**config.mk**
```make
export PLATFORM = asap7
export DESIGN_NAME = param_fifo
export DESIGN_NICKNAME = d
export VERILOG_FILES = /design/src/rtl/param_fifo.sv
export SDC_FILE = /design/constraint.sdc
export NUM_CORES = 1
export LEC_CHECK = 0
export ABC_AREA = 1
export BUFFER_PORTS_ARGS = -buffer_cell BUFx2_ASAP7_75t_R
export CAP_MARGIN = 15
export CELL_PAD_IN_SITES_DETAIL_PLACEMENT = 1
export CELL_PAD_IN_SITES_GLOBAL_PLACEMENT = 1
export CORE_MARGIN = 1
export CORE_UTILIZATION = 43
export CORNER = BC
export DETAILED_ROUTE_END_ITERATION = 12
export MAX_ROUTING_LAYER = M5
export PLACE_DENSITY_LB_ADDON = 0.1
export SYNTH_ARGS = -nofsm -noshare
export SYNTH_HDL_FRONTEND = slang
export SYNTH_SLANG_ARGS = --single-unit
```
**constraint.sdc**
```tcl
# times in ps, capacitances in fF
create_clock -name clock -period 575 [get_ports clock]
set_clock_uncertainty 10 [all_clocks]
set_input_delay 57.5 -clock clock [delete_from_list [all_inputs] [get_ports clock]]
set_output_delay 57.5 -clock clock [all_outputs]
set_load 2 [all_outputs]
```
**src/rtl/param_fifo.sv**
```systemverilog
// param_fifo: single-clock FIFO with registered read data, level flags and sticky error flags
module param_fifo #(
  parameter int DATA_WIDTH = 8,
  parameter int DEPTH      = 16,
  parameter int AF_LEVEL   = 14,
  parameter int AE_LEVEL   = 2
) (
  input  logic                   clock,
  input  logic                   rst_n,
  input  logic                   flush,
  input  logic                   wr,
  input  logic [DATA_WIDTH-1:0]  data_in,
  input  logic                   rd,
  input  logic                   err_clr,
  output logic [DATA_WIDTH-1:0]  data_out,
  output logic                   rd_valid,
  output logic [$clog2(DEPTH):0] count,
  output logic                   full,
  output logic                   empty,
  output logic                   almost_full,
  output logic                   almost_empty,
  output logic                   overflow,
  output logic                   underflow
);
  localparam int AW = $clog2(DEPTH);
  localparam int CW = AW + 1;
  logic [DATA_WIDTH-1:0] mem [DEPTH];
  logic [AW-1:0] wp, rp;
  logic wr_ok, rd_ok;
  assign full         = count == CW'(DEPTH);
  assign empty        = count == '0;
  assign almost_full  = count >= CW'(AF_LEVEL);
  assign almost_empty = count <= CW'(AE_LEVEL);
  assign wr_ok = wr && !full && !flush;
  assign rd_ok = rd && !empty && !flush;
  // storage is deliberately not reset; it is only visible through accepted reads
  always_ff @(posedge clock)
    if (wr_ok) mem[wp] <= data_in;
  always_ff @(posedge clock or negedge rst_n)
    if (!rst_n) begin
      wp        <= '0;
      rp        <= '0;
      count     <= '0;
      data_out  <= '0;
      rd_valid  <= 1'b0;
      overflow  <= 1'b0;
      underflow <= 1'b0;
    end else begin
      overflow  <= (overflow && !err_clr) || (wr && full && !flush);
      underflow <= (underflow && !err_clr) || (rd && empty && !flush);
      rd_valid  <= rd_ok;
      if (flush) begin
        wp    <= '0;
        rp    <= '0;
        count <= '0;
      end else begin
        if (wr_ok) wp <= wp + 1'b1;
        if (rd_ok) begin
          rp       <= rp + 1'b1;
          data_out <= mem[rp];
        end
        count <= count + CW'(wr_ok) - CW'(rd_ok);
      end
    end
endmodule

```
**asap7_excerpts/config.mk**
```make
# From asap7/config.mk (excerpt)
# A value set with ?= is a default, which the design's own settings replace.
export DONT_USE_CELLS          = *x1p*_ASAP7* *xp*_ASAP7*
export DONT_USE_CELLS          += SDF* ICG*
export IO_PLACER_H             ?= M4
export IO_PLACER_V             ?= M5
export PLACE_DENSITY ?= 0.60
export MIN_ROUTING_LAYER       ?= M2
export MIN_CLK_ROUTING_LAYER   ?= M4
export MAX_ROUTING_LAYER       ?= M7
```
**asap7_excerpts/tech.lef**
```lef
# From asap7/lef/asap7_tech_1x_201209.lef (excerpt)
LAYER M1
  TYPE ROUTING ;
  DIRECTION VERTICAL ;
  PITCH 0.036 ;
  WIDTH 0.018 ;
END M1
LAYER M2
  TYPE ROUTING ;
  DIRECTION HORIZONTAL ;
  WIDTH 0.018 ;
  PITCH 0.045 0.036 ;
END M2
LAYER M3
  TYPE ROUTING ;
  DIRECTION VERTICAL ;
  PITCH 0.036 ;
  WIDTH 0.018 ;
END M3
LAYER M4
  TYPE ROUTING ;
  DIRECTION HORIZONTAL ;
  PITCH 0.048 ;
  WIDTH 0.024 ;
END M4
LAYER M5
  TYPE ROUTING ;
  DIRECTION VERTICAL ;
  PITCH 0.048 ;
  WIDTH 0.024 ;
END M5
LAYER M6
  TYPE ROUTING ;
  DIRECTION HORIZONTAL ;
  PITCH 0.064 ;
  WIDTH 0.032 ;
END M6
LAYER M7
  TYPE ROUTING ;
  DIRECTION VERTICAL ;
  PITCH 0.064 ;
  WIDTH 0.032 ;
  TYPE ROUTING ;
  DIRECTION VERTICAL ;
END M7
# From asap7/lef/asap7sc7p5t_28_R_1x_220121a.lef (excerpt)
SITE asap7sc7p5t
  CLASS CORE ;
  SIZE 0.054 BY 0.270 ;
END asap7sc7p5t
```
**asap7_excerpts/setRC.tcl**
```tcl
# From asap7/setRC.tcl (excerpt)
# Resistance in kohm and capacitance in fF, per um of wire. Final timing uses extracted values instead.
set_layer_rc -layer M2 -resistance 4.62311E-02 -capacitance 1.84542E-01
set_layer_rc -layer M3 -resistance 3.63251E-02 -capacitance 1.53955E-01
set_layer_rc -layer M4 -resistance 2.03083E-02 -capacitance 1.89434E-01
set_layer_rc -layer M5 -resistance 1.93005E-02 -capacitance 1.71593E-01
set_layer_rc -layer M6 -resistance 1.18619E-02 -capacitance 1.76146E-01
set_layer_rc -layer M7 -resistance 1.25311E-02 -capacitance 1.47030E-01
set_wire_rc -signal -resistance 3.23151E-02 -capacitance 1.73323E-01
set_wire_rc -clock -resistance 5.13971E-02 -capacitance 1.44549E-01
```
**asap7_excerpts/cells.lib**
```liberty
/* Excerpt of the cell library that the flow read, with its values unchanged. It holds, for a
   selection of cell families, the type with the most instances after synthesis (run 1). Some cells
   of the worst setup path after layout (run 1) are included. Some of that path's arcs have their
   delay table, with only the index points near the path's slews and loads. Of an arc's conditions,
   only those that set its delay on the path are kept. All files have the units and conditions of
   the first. Other cells, attributes and tables are omitted. */
/* asap7/lib/NLDM/asap7sc7p5t_AO_RVT_FF_nldm_211120.lib.gz */
library (asap7sc7p5t_AO_RVT_FF_nldm_211120) {
  delay_model : table_lookup;
  capacitive_load_unit (1,ff);
  leakage_power_unit : "1pW";
  time_unit : "1ps";
  voltage_unit : "1V";
  nom_temperature : 0;
  nom_voltage : 0.77;
  operating_conditions (PVT_0P77V_0C) {
    process : 1;
    temperature : 0;
    voltage : 0.77;
  }
  cell (AO21x1_ASAP7_75t_R) {
    area : 0.08748;
    leakage_power () {
      value : 82.0151;
    }
    pin (Y) {
      direction : output;
      function : "(A1 * A2) + (B)";
    }
    pin (A1) {
      direction : input;
      capacitance : 0.620008;
    }
    pin (A2) {
      direction : input;
      capacitance : 0.634173;
    }
    pin (B) {
      direction : input;
      capacitance : 0.634463;
    }
  }
}
/* asap7/lib/NLDM/asap7sc7p5t_INVBUF_RVT_FF_nldm_220122.lib.gz */
library (asap7sc7p5t_INVBUF_RVT_FF_nldm_211120) {
  lu_table_template (delay_template_7x7_x1) {
    variable_1 : input_net_transition;
    variable_2 : total_output_net_capacitance;
  }
  cell (INVx1_ASAP7_75t_R) {
    area : 0.04374;
    pin (Y) {
      direction : output;
      function : "!A";
      timing () {
        related_pin : "A";
        timing_sense : negative_unate;
        timing_type : combinational;
        cell_fall (delay_template_7x7_x1) {
          index_1 ("10, 20, 40, 80");
          index_2 ("1.44, 2.88, 5.76");
          values ( \
            "7.93671, 11.3697, 17.9746", \
            "10.1602, 14.3589, 21.2492", \
            "13.0167, 18.6943, 27.2499", \
            "16.525, 24.021, 35.6269" \
          );
        }
      }
    }
    pin (A) {
      direction : input;
      capacitance : 0.683716;
    }
  }
}
/* asap7/lib/NLDM/asap7sc7p5t_OA_RVT_FF_nldm_211120.lib.gz */
library (asap7sc7p5t_OA_RVT_FF_nldm_211120) {
  lu_table_template (delay_template_7x7_x1) {
    variable_1 : input_net_transition;
    variable_2 : total_output_net_capacitance;
  }
  cell (OA21x2_ASAP7_75t_R) {
    area : 0.10206;
    pin (Y) {
      direction : output;
      function : "(A1 * B) + (A2 * B)";
      timing () {
        related_pin : "B";
        timing_sense : positive_unate;
        timing_type : combinational;
        when : "(A1 * !A2)";
        cell_rise (delay_template_7x7_x1) {
          index_1 ("10, 20");
          index_2 ("1.44, 2.88");
          values ( \
            "17.1387, 19.688", \
            "18.9316, 21.4773" \
          );
        }
      }
    }
    pin (A1) {
      direction : input;
      capacitance : 0.618357;
    }
    pin (A2) {
      direction : input;
      capacitance : 0.64849;
    }
    pin (B) {
      direction : input;
      capacitance : 0.636321;
    }
  }
  cell (OAI21x1_ASAP7_75t_R) {
    area : 0.11664;
    leakage_power () {
      value : 91.5746;
    }
    pin (Y) {
      direction : output;
      function : "(!A1 * !A2) + (!B)";
    }
    pin (A1) {
      direction : input;
      capacitance : 1.23921;
    }
    pin (A2) {
      direction : input;
      capacitance : 1.07892;
    }
    pin (B) {
      direction : input;
      capacitance : 1.37889;
    }
  }
}
/* asap7/lib/NLDM/asap7sc7p5t_SIMPLE_RVT_FF_nldm_211120.lib.gz */
library (asap7sc7p5t_SIMPLE_RVT_FF_nldm_250407) {
  lu_table_template (delay_template_7x7) {
    variable_1 : input_net_transition;
    variable_2 : total_output_net_capacitance;
  }
  cell (FAx1_ASAP7_75t_R) {
    area : 0.20412;
    pin (CON) {
      direction : output;
      function : "(!A * !B) + (!A * !CI) + (!B * !CI)";
      timing () {
        related_pin : "CI";
        timing_sense : negative_unate;
        timing_type : combinational;
        when : "(A * !B)";
        cell_fall (delay_template_7x7) {
          index_1 ("10, 20, 40");
          index_2 ("0.72, 1.44");
          values ( \
            "12.4386, 15.5025", \
            "15.3452, 18.5059", \
            "19.2568, 23.4233" \
          );
        }
      }
    }
    pin (SN) {
      direction : output;
      function : "(A * B * !CI) + (A * !B * CI) + (!A * B * CI) + (!A * !B * !CI)";
    }
    pin (A) {
      direction : input;
      capacitance : 2.04328;
    }
    pin (B) {
      direction : input;
      capacitance : 2.24198;
    }
    pin (CI) {
      direction : input;
      capacitance : 1.65129;
    }
  }
  cell (NAND2x2_ASAP7_75t_R) {
    area : 0.1458;
    pin (Y) {
      direction : output;
      function : "(!A) + (!B)";
      timing () {
        related_pin : "B";
        timing_sense : negative_unate;
        timing_type : combinational;
        cell_rise (delay_template_7x7) {
          index_1 ("20, 40, 80");
          index_2 ("1.44, 2.88, 5.76, 11.52");
          values ( \
            "10.1703, 12.9648, 17.418, 25.23", \
            "13.4707, 17.103, 22.9483, 32.1045", \
            "18.4065, 23.1983, 30.8732, 42.9056" \
          );
        }
      }
    }
    pin (A) {
      direction : input;
      capacitance : 2.09909;
    }
    pin (B) {
      direction : input;
      capacitance : 2.22176;
    }
  }
}
/* asap7/lib/NLDM/asap7sc7p5t_SEQ_RVT_FF_nldm_220123.lib */
library (asap7sc7p5t_SEQ_RVT_FF_nldm_220123) {
  cell (DFFHQNx1_ASAP7_75t_R) {
    area : 0.2916;
    leakage_power () {
      value : 150.698;
    }
    pin (QN) {
      direction : output;
      function : "IQN";
    }
    pin (CLK) {
      direction : input;
      capacitance : 0.52201;
    }
    pin (D) {
      direction : input;
      capacitance : 0.62135;
    }
    ff (IQN,IQNN) {
      clocked_on : "CLK";
      next_state : "!D";
    }
  }
}
```
-- Word-level counts from Yosys, hierarchy flattened
Memories as Yosys holds them, arrays and structs flattened. A register that Yosys moved wholly into a read port is not among the register bits.
Index checks and enable logic that the tools add are counted.
- register bits: 16
- bits in writable memories: 128
- input port bits: 14
- output and inout bits: 20
- word-level logic and storage cells: 43
- memories kept: 1
- memory list (name ; words ; bits a word ; read ports ; clocked after memory_dff ; wr ports ; line ; text):
    mem ; 16 ; 8 ; 1 ; 1 ; 1 ; 27 ; logic [DATA_WIDTH-1:0] mem [DEPTH];
- add/sub/neg operators: 4
- order comparisons: 2
- equal/unequal tests: 1
- multiplexer cells: 7
- bitwise gates (word level): 1
- reductions and logical operators: 21
- operator list (kind ; number):
    2-to-1 mux 4 bit ; 4
    logical AND 1 bit ; 10
    adder 4 x 1 -> 4 bit, second input constant ; 2
    adder 5 x 1 -> 5 bit ; 1
    == test 5 bit, second input constant ; 1
    greater-or-equal comparator 5 x 4 -> 1 bit, second input constant ; 1
    less-or-equal comparator 5 x 2 -> 1 bit, second input constant ; 1
    zero test 1 bit ; 5
    zero test 5 bit ; 1
    2-to-1 mux 5 bit ; 1
    subtractor 5 x 1 -> 5 bit ; 1
    nonzero test 2 bit ; 2
    logical OR 1 bit ; 2
    2-to-1 mux 1 bit ; 2
    AND reduction 2 bit ; 1
    NOT 1 bit ; 1

-- Depth between registers and ports, before layout
Gate-level depths: netlist (run 1).
- depth after elaboration: 7
- gate-level depth with buffers: 14
- depth with buffers taken out: 13

-- Least setup slack after synthesis (run 1)
OpenSTA, ideal clock, no wires.
- path type: register to register
- from: reg count[4]
- to: reg count[4]
- library setup time: 14.6 ps
- arrival time: 247.4 ps
- data required time: 550.4 ps
- path slack: 303.0 ps
- cell stages (with the launch flop): 13
- buffers on the path: 0
- clock period less this slack: 272.0 ps
- cell sequence: DFFASRHQNx1 > INVx1 > NAND3x1 > OAI21x1 > NAND2x1 > AO21x1 > INVx1 > FAx1 > INVx1 > NAND2x1 > OA21x2 > AOI21x1 > OA21x2
- word-level cells in the longest chain between the ends: 7
- elaborated cells on any way between the ends: 11
- classes of those cells: add/sub (2); eq/ne (1); mux (1); reduce/logical (7)
- RTL lines (element ; line ; text):
    start: declaration ; 17 ; output logic [$clog2(DEPTH):0] count,
    start signal: assignment ; 62 ; count <= count + CW'(wr_ok) - CW'(rd_ok);
    == test 5 bit ; 30 ; assign full = count == CW'(DEPTH);
    zero test 1 bit ; 34 ; assign wr_ok = wr && !full && !flush;
    logical AND 1 bit (2 in a row) ; 34 ;
    adder 5 x 1 -> 5 bit ; 62 ;
    subtractor 5 x 1 -> 5 bit (*) ; 62 ;
    2-to-1 mux 5 bit (*) ; 52 ; if (flush) begin
Every way passes the cells marked *; elsewhere a longest branch is shown, timed or not.
A chain may end at the register's enable or synchronous reset.

-- Worst setup path in the final report (run 1)
- from: reg count[1]
- to: reg count[4]
Same word-level chain as after synthesis.

-- Use of the excerpt's cells after synthesis (run 1)
- cells by type (cell ; number ; area of all instances (um^2)):
    AO21x1 ; 167 ; 14.609
    OAI21x1 ; 137 ; 15.980
    DFFHQNx1 ; 128 ; 37.325
    INVx1 ; 91 ; 3.980
    NAND2x2 ; 17 ; 2.479
    OA21x2 ; 17 ; 1.735
    FAx1 ; 1 ; 0.204
    other types (25) ; 298 ; 37.208
    total ; 856 ; 113.520

-- Slew, load and delay along the final worst setup path (run 1)
Loads are pin plus wire capacitance. Wire resistance can move a delay away from a plain table lookup.
- path type: register to register
- clock arrival at the launching flip-flop: 63.6 ps
- arcs (cell ; timing arc ; edge in and out ; input wire delay (ps) ; input transition (ps) ; fanout ; output load (fF) ; cell delay (ps)):
    DFFASRHQNx1 ; CLK -> QN ; rise -> fall ; 0.0 ; 14.9 ; 8 ; 10.59 ; 71.6
    NAND2x2 ; B -> Y ; fall -> rise ; 1.4 ; 67.4 ; 4 ; 5.66 ; 28.0
    INVx1 ; A -> Y ; rise -> fall ; 0.4 ; 33.3 ; 3 ; 3.27 ; 18.2
    AOI21x1 ; A1 -> Y ; fall -> rise ; 0.2 ; 23.8 ; 15 ; 16.97 ; 51.9
    NAND2x1 ; A -> Y ; rise -> fall ; 1.1 ; 106.3 ; 3 ; 4.52 ; 24.8
    AO21x1 ; A1 -> Y ; fall -> fall ; 0.5 ; 37.5 ; 2 ; 1.74 ; 25.3
    INVx1 ; A -> Y ; fall -> rise ; 0.1 ; 13.1 ; 1 ; 1.76 ; 10.5
    FAx1 ; CI -> CON ; rise -> fall ; 0.1 ; 14.0 ; 1 ; 1.11 ; 15.3
    INVx1 ; A -> Y ; fall -> rise ; 0.1 ; 30.1 ; 2 ; 2.12 ; 15.9
    NAND2x1 ; A -> Y ; rise -> fall ; 0.2 ; 20.3 ; 2 ; 1.32 ; 9.2
    OA21x2 ; A1 -> Y ; fall -> fall ; 0.1 ; 10.5 ; 2 ; 1.91 ; 18.9
    AOI21x1 ; A2 -> Y ; fall -> rise ; 0.2 ; 9.5 ; 1 ; 0.69 ; 8.5
    OA21x2 ; B -> Y ; rise -> rise ; 0.0 ; 15.7 ; 1 ; 0.71 ; 16.9
- arrival time: 383.1 ps
- data required time: 617.9 ps
- path slack: 234.8 ps

==> reports/results.ini, run 1 <==
[detailed_routing]
wl_per_cell_um = 2.58
wl_m2_um = 1140
wl_m3_um = 1280
drc = 0
dr_total_vias = 7620
wl_m4_um = 145
viasPerCell = 7.53
firstDrtPassIters = 3
postRouteAntennaNets = 0
routed_wl_um = 2610
drtIter0Drc = 138

[cells_and_area]
nNetsFinal = 897
instances_no_fill = 1012
layout-drive-gt1-share = 0.142
area_delta_synth_final_pct = 7.40
regArea_um2 = 46.4
diodes = 0
final_core_util = 0.472
fillers = 1616
final_cell_area_um2 = 122
multi_input_area_um2 = 57.0

[synthesis]
ys_ff_latch = 152
syn_area_per_cell_um2 = 0.133
synth_flop_cell = DFFHQNx1
synth_top_area_cell = DFFHQNx1
synth_top_area_frac = 0.329
synthTopCellsByArea = DFFHQNx1 33%, OAI21x1 14%, AO21x1 13%
yosysMostFrequentCell = AO21x1
yosysSeqAreaShare = 0.409
syn_area_um2 = 114
yosys-top-cells-count = 167 x AO21x1, 137 x OAI21x1, 128 x DFFHQNx1
yosysUniqueCellTypes = 32
syn-instance-count = 856
synthArstFlopShare = 0.158
ys_warn_count = 1

[clock_network]
insertion_delay_ps = 65
cts_buffer_depth = 2
htreeDepth = 4
cts_sinks = 152
cts_made_buffers = 17
post_cts_resized = 0
postCtsSetupRepairBufs = 0
cts_root_buf = BUFx4
ctsHoldBuffers = 8
cts_tree = done
clk_pin_slew_ps = 16

[floorplanning]
die_h_um = 18.2
core_um2 = 258
initial_utilization = 0.440
num_rows = 59
ios = 34
die_w_um = 18.2
die_area_um2 = 333

[placed_design]
dpl.cell_count = 971
portBuffers = 33
placed_area_um2 = 115
gp_congestion = 0.609
pre_cts_slack_ps = 230
hpwlAfterDp_um = 1740

[setup_path]
path_class = reg2reg
crit_path_max_fanout = 15
critPathBufInv = 3
r2r_cells = 12
cp_cell_sequence = NAND2x2 > INVx1 > AOI21x1 > NAND2x1 > AO21x1 > INVx1 > FAx1 > INVx1 > NAND2x1 > OA21x2 > AOI21x1 > OA21x2
critPathTopFamily = compound AO/OA/AOI/OAI gates
critical_path.max_stage_delay_ps = 72
required_ps = 618
endpoint = count[4]
worstReg2RegEnd = count[4]
crit_path_end_kind = flop
reg2reg_setup_slack_ps = 235
arrival_ps = 383
slowest_stage = DFFASRHQNx1
worst_path_most_repeated_cell = INVx1
reg2reg_from = count[1]
start_kind = flop
crit_path_start = count[1]
cp.depth = 12

[sta]
setup_viol = 0
finalHoldViolCount = 0
grt_setup_unrepaired = no
maxSlewViolCount = 0
min_period_over_period = 0.592
layout_setup_ws_ps = 235
fin_crit_ps = 340
tightest_slew_ps = 233
setup_tns_ps = 0
fmax_mhz = 2940
slew_headroom = 0.273
hold_ws_ps = 3.09

[worst_hold_path]
hold_class = in2async

[power]
power.density_nw_per_um2 = 13100
vdd_drop_max_uv = 4890
power_leakage_nw = 73.1
power_mw = 1.59

[outcome]
status = completed

[global_route]
grt_pass1_wl_um = 3980
grt_overflow = 0
grt_use_total = 0.124
grt_max_degree = 53
grt_pass1_vias = 7231

[job]
drv_cap = 0

## cell type report
cell class	instances	area share
clock buffer	26	0.0480
clock inverter	5	0.00550
inverter	93	0.0336
multi-input combinational	548	0.467
sequential	152	0.381
tap	118	0.0282
tie	24	0.00861
timing repair buffer	46	0.0279
## placed cells by master, fill, tap and decap left out, types with 24 or more instances in the layout
cell | netlist | routed
DFFASRHQNx1 | 24 | 24
NAND2x1 | 82 | 82
OAI21x1 | 137 | 137
NOR2x1 | 37 | 37
TIEHIx1 | 1 | 24
INVx1 | 91 | 91
AO21x1 | 167 | 167
AOI21x1 | 49 | 49
DFFHQNx1 | 128 | 128
BUFx2 | 41 | 47
## worst register-to-register path: stages, from the launching register on
cell	delay, ps
DFFASRHQNx1	72
NAND2x2	29
INVx1	19
AOI21x1	52
NAND2x1	26
AO21x1	26
INVx1	11
FAx1	15
INVx1	16
NAND2x1	9
OA21x2	19
AOI21x1	9
OA21x2	17
## how the worst min path moves through the flow
stage,startpoint,endpoint,slack [ps],depth (start not counted)
detailed placement,mem[13][0],mem[13][0],33,2
global route,data_in[7],mem[15][7],0.5,2
floorplan,rst_n,count[0],31,0
finish,rst_n,count[2],3,2
global placement,mem[13][2],mem[13][2],33,2
CTS,err_clr,underflow,0.2,3
## state kept, by name, summed over array words and instances (netlist names)
register   cells
count          5
wp             4
rd_valid       1
overflow       1
rp             4
underflow      1
mem          128
data_out       8
## power by group
part           switching [mW]  internal, mW
clock                   0.167         0.294
sequential             0.0522         0.530
combinational           0.327         0.221
## logic make-up after synthesis
group                    share of synthesized area
flip-flops                                   0.409
other                                     0.000385
adder cells (fa/ha/maj)                    0.00180
AND/OR/NAND/NOR                              0.147
AO/OA/AOI/OAI                                0.349
XOR/XNOR                                   0.00424
buffers and inverters                       0.0886
## layer usage
| metal | share of wire | vias to the layer above | track usage |
|---|---|---|---|
| M1 | - | 2868 | - |
| M2 | 0.44 | 4420 | 0.236 |
| M3 | 0.49 | 288 | 0.189 |
| M4 | 0.056 | 44 | 0.0187 |
| M5 | 0.017 | 0 | 0.0193 |
| M6 | 0 | 0 | - |
| M7 | 0 | - | - |
Power figures use the tool's default switching activity.
==> inputs of run 2 (changes only) <==
ABC_AREA = 0   (was 1)
clock period = 310 ps   (was 575 ps; I/O delays follow)
==> run 2 against run 1 <==
  * Global-route usage is 0.59 points lower
  * Flip-flop and latch count did not move
  * Non-clock buffer count rose by 36
  * Final cell count down 3.5%
  * Register-to-register slack got worse by 220 ps
  * Critical path depth is 1 lower
  * Sequential share of layout area increased by 1.7 points
  * Combinational power rose by 64%
  * Routed wire length down 11%
  * Fmax grew 16%
  * Worst setup slack worse by 220 ps
  * Largest power group unchanged
==> reports/results.ini, run 2 <==
[synthesis]
yosysSeqAreaShare = 0.429  ; +0.0202
syn-instance-count = 806  ; -5.8%
synth_top_area_cell = DFFHQNx1
synth_top_area_frac = 0.345  ; +0.0162
synth_flop_cell = DFFHQNx1
synth_comb_area_leader = compound AO/OA/AOI/OAI gates
yosys-top-cells-count = 128 x DFFHQNx1, 112 x AO21x1, 98 x NAND2x1
synthAdderAreaFrac = 0.00189  ; +0.0000887
syn_area_per_cell_um2 = 0.134  ; +1.2%
synth_xor_area_frac = 0.0104  ; +0.00614
syn_area_um2 = 108  ; -4.7%
ys_warn_count = 1  ; unchanged
synth_compound_area_frac = 0.245  ; -0.104
synthTopCellsByArea = DFFHQNx1 35%, AO21x1 9.1%, DFFASRHQNx1 8.4%
synthArstFlopShare = 0.158  ; unchanged
ys_ff_latch = 152  ; unchanged
yosys.area_share.simple = 0.218  ; +0.0715
yosysMostFrequentCell = DFFHQNx1
yosysUniqueCellTypes = 33  ; +3.1%

[setup_path]
path_class = reg2reg
critical_path.max_stage_delay_ps = 60  ; -11 ps
cp_cell_sequence = AND5x1 > OR3x1 > INVx1 > XNOR2x2 > NOR2x1 > FAx1 > AND4x1 > INVx1 > OA21x2 > XNOR2x2 > NOR2x1
arrival_ps = 331  ; -52 ps
crit_path_end_kind = flop
slowest_stage = DFFASRHQNx1
critPathBufInv = 2  ; -1
crit_path_max_fanout = 8  ; -7
required_ps = 349  ; -269 ps
critPathTopFamily = simple AND/OR/NAND/NOR gates
start_kind = flop

[floorplanning]
core_um2 = 248  ; -4.0%
initial_utilization = 0.437  ; -0.00326
num_rows = 58  ; -1.7%
ios = 34  ; unchanged
die_h_um = 17.9  ; -2.1%
die_area_um2 = 319  ; -4.2%
die_w_um = 17.9  ; -2.1%

[sta]
maxSlewViolCount = 0  ; unchanged
setup_tns_ps = 0  ; unchanged
setup_viol = 0  ; unchanged
fmax_mhz = 3420  ; +16%
tightest_slew_ps = 113  ; -119 ps
finalHoldViolCount = 0  ; unchanged
grt_setup_unrepaired = no
layout_setup_ws_ps = 17.4  ; -217 ps
min_period_over_period = 0.944  ; +0.352
slew_headroom = 0.646  ; +0.373
fin_crit_ps = 293  ; -47.6 ps

[global_route]
grt_pass1_wl_um = 3660  ; -8.1%
grt_overflow = 0  ; unchanged
grt_max_degree = 27  ; -49%
grt_pass1_vias = 6882  ; -4.8%
grt_use_total = 0.118  ; -0.00587

[placed_design]
portBuffers = 33  ; unchanged
gp_congestion = 0.621  ; +2.0%
dpl.cell_count = 924  ; -4.8%
pre_cts_slack_ps = 18.3  ; -212 ps
hpwlAfterDp_um = 1570  ; -10%

[cells_and_area]
instances_no_fill = 977  ; -3.5%
final_core_util = 0.471  ; -0.000968
nNetsFinal = 863  ; -3.8%
top_regs = mem x128, data_out x8, count x5
area_delta_synth_final_pct = 7.98
largest_register_ffs = 128  ; unchanged
diodes = 0  ; unchanged
mostFrequentLayoutCells = 128 x DFFHQNx1, 112 x AO21x1, 98 x NAND2x1
final_common_cell = DFFHQNx1
layout-drive-gt1-share = 0.252  ; +0.110
fillers = 1574  ; -2.6%
regMostFlops = mem

[clock_network]
cts_buffer_depth = 2  ; unchanged
clk_pin_slew_ps = 13  ; -3 ps
cts_root_buf = BUFx4
insertion_delay_ps = 65  ; about the same
cts_tree = done
postCtsSetupRepairBufs = 0  ; unchanged
post_cts_resized = 0  ; unchanged
cts_made_buffers = 17  ; unchanged
cts_sinks = 152  ; unchanged
htreeDepth = 4  ; unchanged

[detailed_routing]
viasPerCell = 7.14  ; -5.2%
postRouteAntennaNets = 0  ; unchanged
firstDrtPassIters = 4  ; +1
routed_wl_um = 2320  ; -11%
drc = 0  ; unchanged
dr_total_vias = 6972  ; -8.5%
drtIter0Drc = 143  ; +3.6%
wl_per_cell_um = 2.38  ; -7.7%

[power]
clockPowerShare = 0.284  ; -0.006
p_sw_frac = 0.313  ; -0.0301
power.density_nw_per_um2 = 23900  ; +83%
vdd_drop_max_uv = 6340  ; +30%
pwr-share-seq = 0.394  ; +0.028
internal_power_mw = 1.92  ; +83%
power_leakage_nw = 76.2  ; +4.2%
p_comb_frac = 0.322  ; -0.023
switching_power_mw = 0.874  ; +60%

[outcome]
status = completed

[job]
drv_cap = 0  ; unchanged

[worst_hold_path]
hold_class = in2async

-- run 2: cell count changes after synthesis, moves of 17 or more --
cell,previous run,this run
AND2x2,3,59
AO21x1,167,112
AOI21x1,49,1
INVx1,91,48
NAND2x2,17,0
NOR2x1,37,59
OAI21x1,137,68
-- run 2: path summary, 6_finish.rpt --
path | depth (start not counted) | slack, ps | from | endpoint
worst max-delay path | 11 | 17 | count[2] | count[4]
worst min-delay path | 4 | 2 | rst_n | count[4]
worst max register to register | 11 | 17 | count[2] | count[4]
worst min register to register | 1 | 24 | mem[14][4] | mem[14][4]
max in group asynchronous | 4 | 263 | rst_n | data_out[1]
min in group clock | 2 | 2 | data_in[6] | mem[7][6]
-- run 2: power by group through the flow --
stage / sequential, mW / combinational, mW / clock [mW]
detailed placement: 1.13 / 0.891 / 0
CTS: 1.10 / 0.903 / 0.801
global route: 1.11 / 0.942 / 0.823
floorplan: 1.09 / 0.791 / 0
finish: 1.10 / 0.899 / 0.792
global placement: 1.12 / 0.885 / 0
-- run 2: cells by family after synthesis --
| family | after synthesis |
|---|---|
| flops | 152 |
| xor+xnor | 7 |
| fa+ha+maj | 1 |
| simple gates | 265 |
| buf+inv | 131 |
| other cells | 1 |
| compound gates | 249 |
-- run 2: layout make-up --
type,instances,area (um2),area share
multi-input cells,522,51.5,0.441
flip-flops and latches,152,46.4,0.397
repair buffers,82,6.50,0.0557
clock buffers,26,5.25,0.0449
well taps,116,3.38,0.0290
inverters,49,2.16,0.0185
tie cells,24,1.05,0.00899
clock inverters,6,0.554,0.00474
-- run 2: metal layers --
metal  global-route usage  up-vias  routed length, um
M7                      -        -                  0
M2                  0.199     3967                926
M5                 0.0193        0                 45
M3                  0.200      220               1250
M4                 0.0185       45                101
M6                      -        0                  0
M1                      -     2740                  -
-- run 2: timing repair --
action,4_1_cts,5_1_grt
hold buffers,21,0
endpoints found under the setup margin,0,0
endpoints found under the hold margin,82,0
-- run 2: tightest hold or removal path, delay by kind of cell --
family	cells	cell delay, ps
buffers and inverters	4	69
-- run 2: per-stage QoR --
step	hold WS [ps]	area, um2	total power, mW
floorplan	4.10	109	1.88
global placement	23.9	109	2.01
detailed placement	24.3	109	2.02
CTS	0.235	117	2.81
global route	0.305	117	2.88
finish	2.04	117	2.79
==> inputs of run 3 (changes only) <==
CORE_MARGIN = not set   (was 1)
MAX_ROUTING_LAYER = not set   (was M5)
==> run 3 against run 2 <==
  * Flip-flop and latch count did not move
  * Critical path depth did not move
  * Via count rose by 0.73%
  * Sequential power barely moved
  * Routed wire length rose by 0.95%
  * Fmax rose by 1.1%
  * First-iteration DRC count fell by 4.9%
  * Sequential share of layout area barely moved
  * Die area did not move
  * Worst hold slack got worse by 0.63 ps
  * Largest cell class unchanged
  * Register-to-register slack improved by 3 ps
==> reports/results.ini, run 3 (synthesized netlist as in run 2, its figures left out) <==
[outcome]
status = completed

[clock_network]
clk_pin_slew_ps = 13  ; about the same
cts_tree = done
cts_root_buf = BUFx4
cts_sinks = 152  ; unchanged
cts_buffer_depth = 2  ; unchanged
insertion_delay_ps = 67  ; +2 ps
htreeDepth = 4  ; unchanged
cts_made_buffers = 17  ; unchanged

[setup_path]
arrival_ps = 331  ; about the same
crit_path_max_fanout = 8  ; unchanged
r2r_cells = 11  ; unchanged
cp_cell_sequence = AND5x1 > OR3x1 > INVx1 > XNOR2x2 > NOR2x1 > FAx1 > AND4x1 > INVx1 > OA21x2 > XNOR2x2 > NOR2x1
required_ps = 352  ; +3 ps
critPathTopFamily = simple AND/OR/NAND/NOR gates
crit_path_end_kind = flop
reg2reg_from = count[2]
reg2reg_setup_slack_ps = 21  ; +3 ps
path_class = reg2reg
critical_path.max_stage_delay_ps = 60  ; about the same
critPathBufInv = 2  ; unchanged
start_kind = flop
slowest_stage = DFFASRHQNx1
worstReg2RegEnd = count[4]

[detailed_routing]
wl_per_cell_um = 2.40  ; +1.1%
viasPerCell = 7.20  ; +0.83%
routed_wl_um = 2340  ; +0.95%
drc = 0  ; unchanged
dr_total_vias = 7023  ; +0.73%
firstDrtPassIters = 4  ; unchanged
postRouteAntennaNets = 0  ; unchanged
drtIter0Drc = 136  ; -4.9%

[floorplanning]
die_w_um = 17.9  ; unchanged
die_area_um2 = 319  ; unchanged
die_h_um = 17.9  ; unchanged
initial_utilization = 0.437  ; unchanged
core_um2 = 248  ; unchanged
num_rows = 58  ; unchanged
ios = 34  ; unchanged

[cells_and_area]
instances_no_fill = 976  ; -0.10%
fillers = 1536  ; -2.4%
mostFrequentLayoutCells = 128 x DFFHQNx1, 112 x AO21x1, 98 x NAND2x1
area_delta_synth_final_pct = 7.87
largest_register_ffs = 128  ; unchanged
final_common_cell = DFFHQNx1
diodes = 0  ; unchanged
top_regs = mem x128, data_out x8, count x5
nNetsFinal = 863  ; unchanged
regMostFlops = mem
layout-drive-gt1-share = 0.251  ; -0.000870

[sta]
setup_tns_ps = 0  ; unchanged
fin_crit_ps = 289  ; -3.26 ps
maxSlewViolCount = 0  ; unchanged
finalHoldViolCount = 0  ; unchanged
setup_viol = 0  ; unchanged
fmax_mhz = 3460  ; +1.1%
min_period_over_period = 0.934  ; -0.0105
slew_headroom = 0.633  ; -0.0132
grt_setup_unrepaired = no
tightest_slew_ps = 117  ; +4.24 ps

[global_route]
grt_pass1_vias = 6890  ; +0.12%
grt_use_total = 0.0911  ; -0.0268
grt_max_degree = 27  ; unchanged
grt_pass1_wl_um = 3650  ; -0.22%
grt_overflow = 0  ; unchanged

[worst_hold_path]
worstHoldEndpoint = mem[10][6]
hold_class = in2reg
hp-start = data_in[6]
hold-path-cell-count = 3

[placed_design]
hpwlAfterDp_um = 1580  ; +0.58%
portBuffers = 33  ; unchanged
gp_congestion = 0.559  ; -10%
dpl.cell_count = 923  ; -0.11%

[power]
power.density_nw_per_um2 = 23900  ; about the same
power_leakage_nw = 76.1  ; -0.14%
vdd_drop_max_uv = 9310  ; +47%

[job]
drv_cap = 0  ; unchanged

-- run 3: area by class of cell --
| type | count | area, um2 | area share |
|---|---|---|---|
| flip-flops and latches | 152 | 46.4 | 0.398 |
| multi-input cells | 522 | 51.5 | 0.441 |
| inverters | 49 | 2.16 | 0.0185 |
| tie cells | 24 | 1.05 | 0.00900 |
| repair buffers | 82 | 6.49 | 0.0556 |
| clock buffers | 24 | 5.09 | 0.0436 |
| clock inverters | 7 | 0.612 | 0.00525 |
| well taps | 116 | 3.38 | 0.0290 |
-- run 3: routing by layer --
layer	global-route usage	routed length, um	vias to the layer above
M1	-	-	2739
M6	0	0	0
M5	0.0196	37	0
M7	0	0	-
M3	0.205	1280	243
M2	0.197	920	3992
M4	0.0180	108	49
-- run 3: how the worst max path moves through the flow --
stage | startpoint | end | cells past startpoint
after CTS | count[4] | count[4] | 11
after detailed placement | count[4] | count[4] | 11
final | count[2] | count[4] | 11
after global placement | count[4] | count[4] | 11
after floorplan | count[1] | count[4] | 12
after global routing | count[2] | count[4] | 11
-- run 3: through the flow --
stage                     worst slack, ps  hold WS [ps]  total power [mW]   util  area, um2
final                                20.6          1.41              2.79  0.471        117
after global routing                 14.5          1.23              2.87  0.471        117
after CTS                            23.2        0.0271              2.79  0.470        116
after global placement               27.9          24.0              2.00  0.442        109
after floorplan                      8.59          4.10              1.88      -        109
after detailed placement             24.8          24.4              2.02  0.442        109
-- run 3: worst min-delay path: cells and delay by family --
kind / cells / cell delay (ps)
AOI/OAI and AO/OA: 1 / 6
and+or+nand+nor: 1 / 19
buffers and inverters: 1 / 29
-- run 3: repair_timing --
item / 4_1_cts / 5_1_grt
setup buffers: 0 / 0
gates resized for setup: 0 / 0
hold buffers: 19 / 3
endpoints found under the hold margin: 61 / 9
-- run 3: report_power, final --
| part | switching, mW | internal, mW |
|---|---|---|
| clock | 0.308 | 0.478 |
| combinational | 0.434 | 0.462 |
| sequential | 0.134 | 0.972 |
| total | 0.876 | 1.91 |
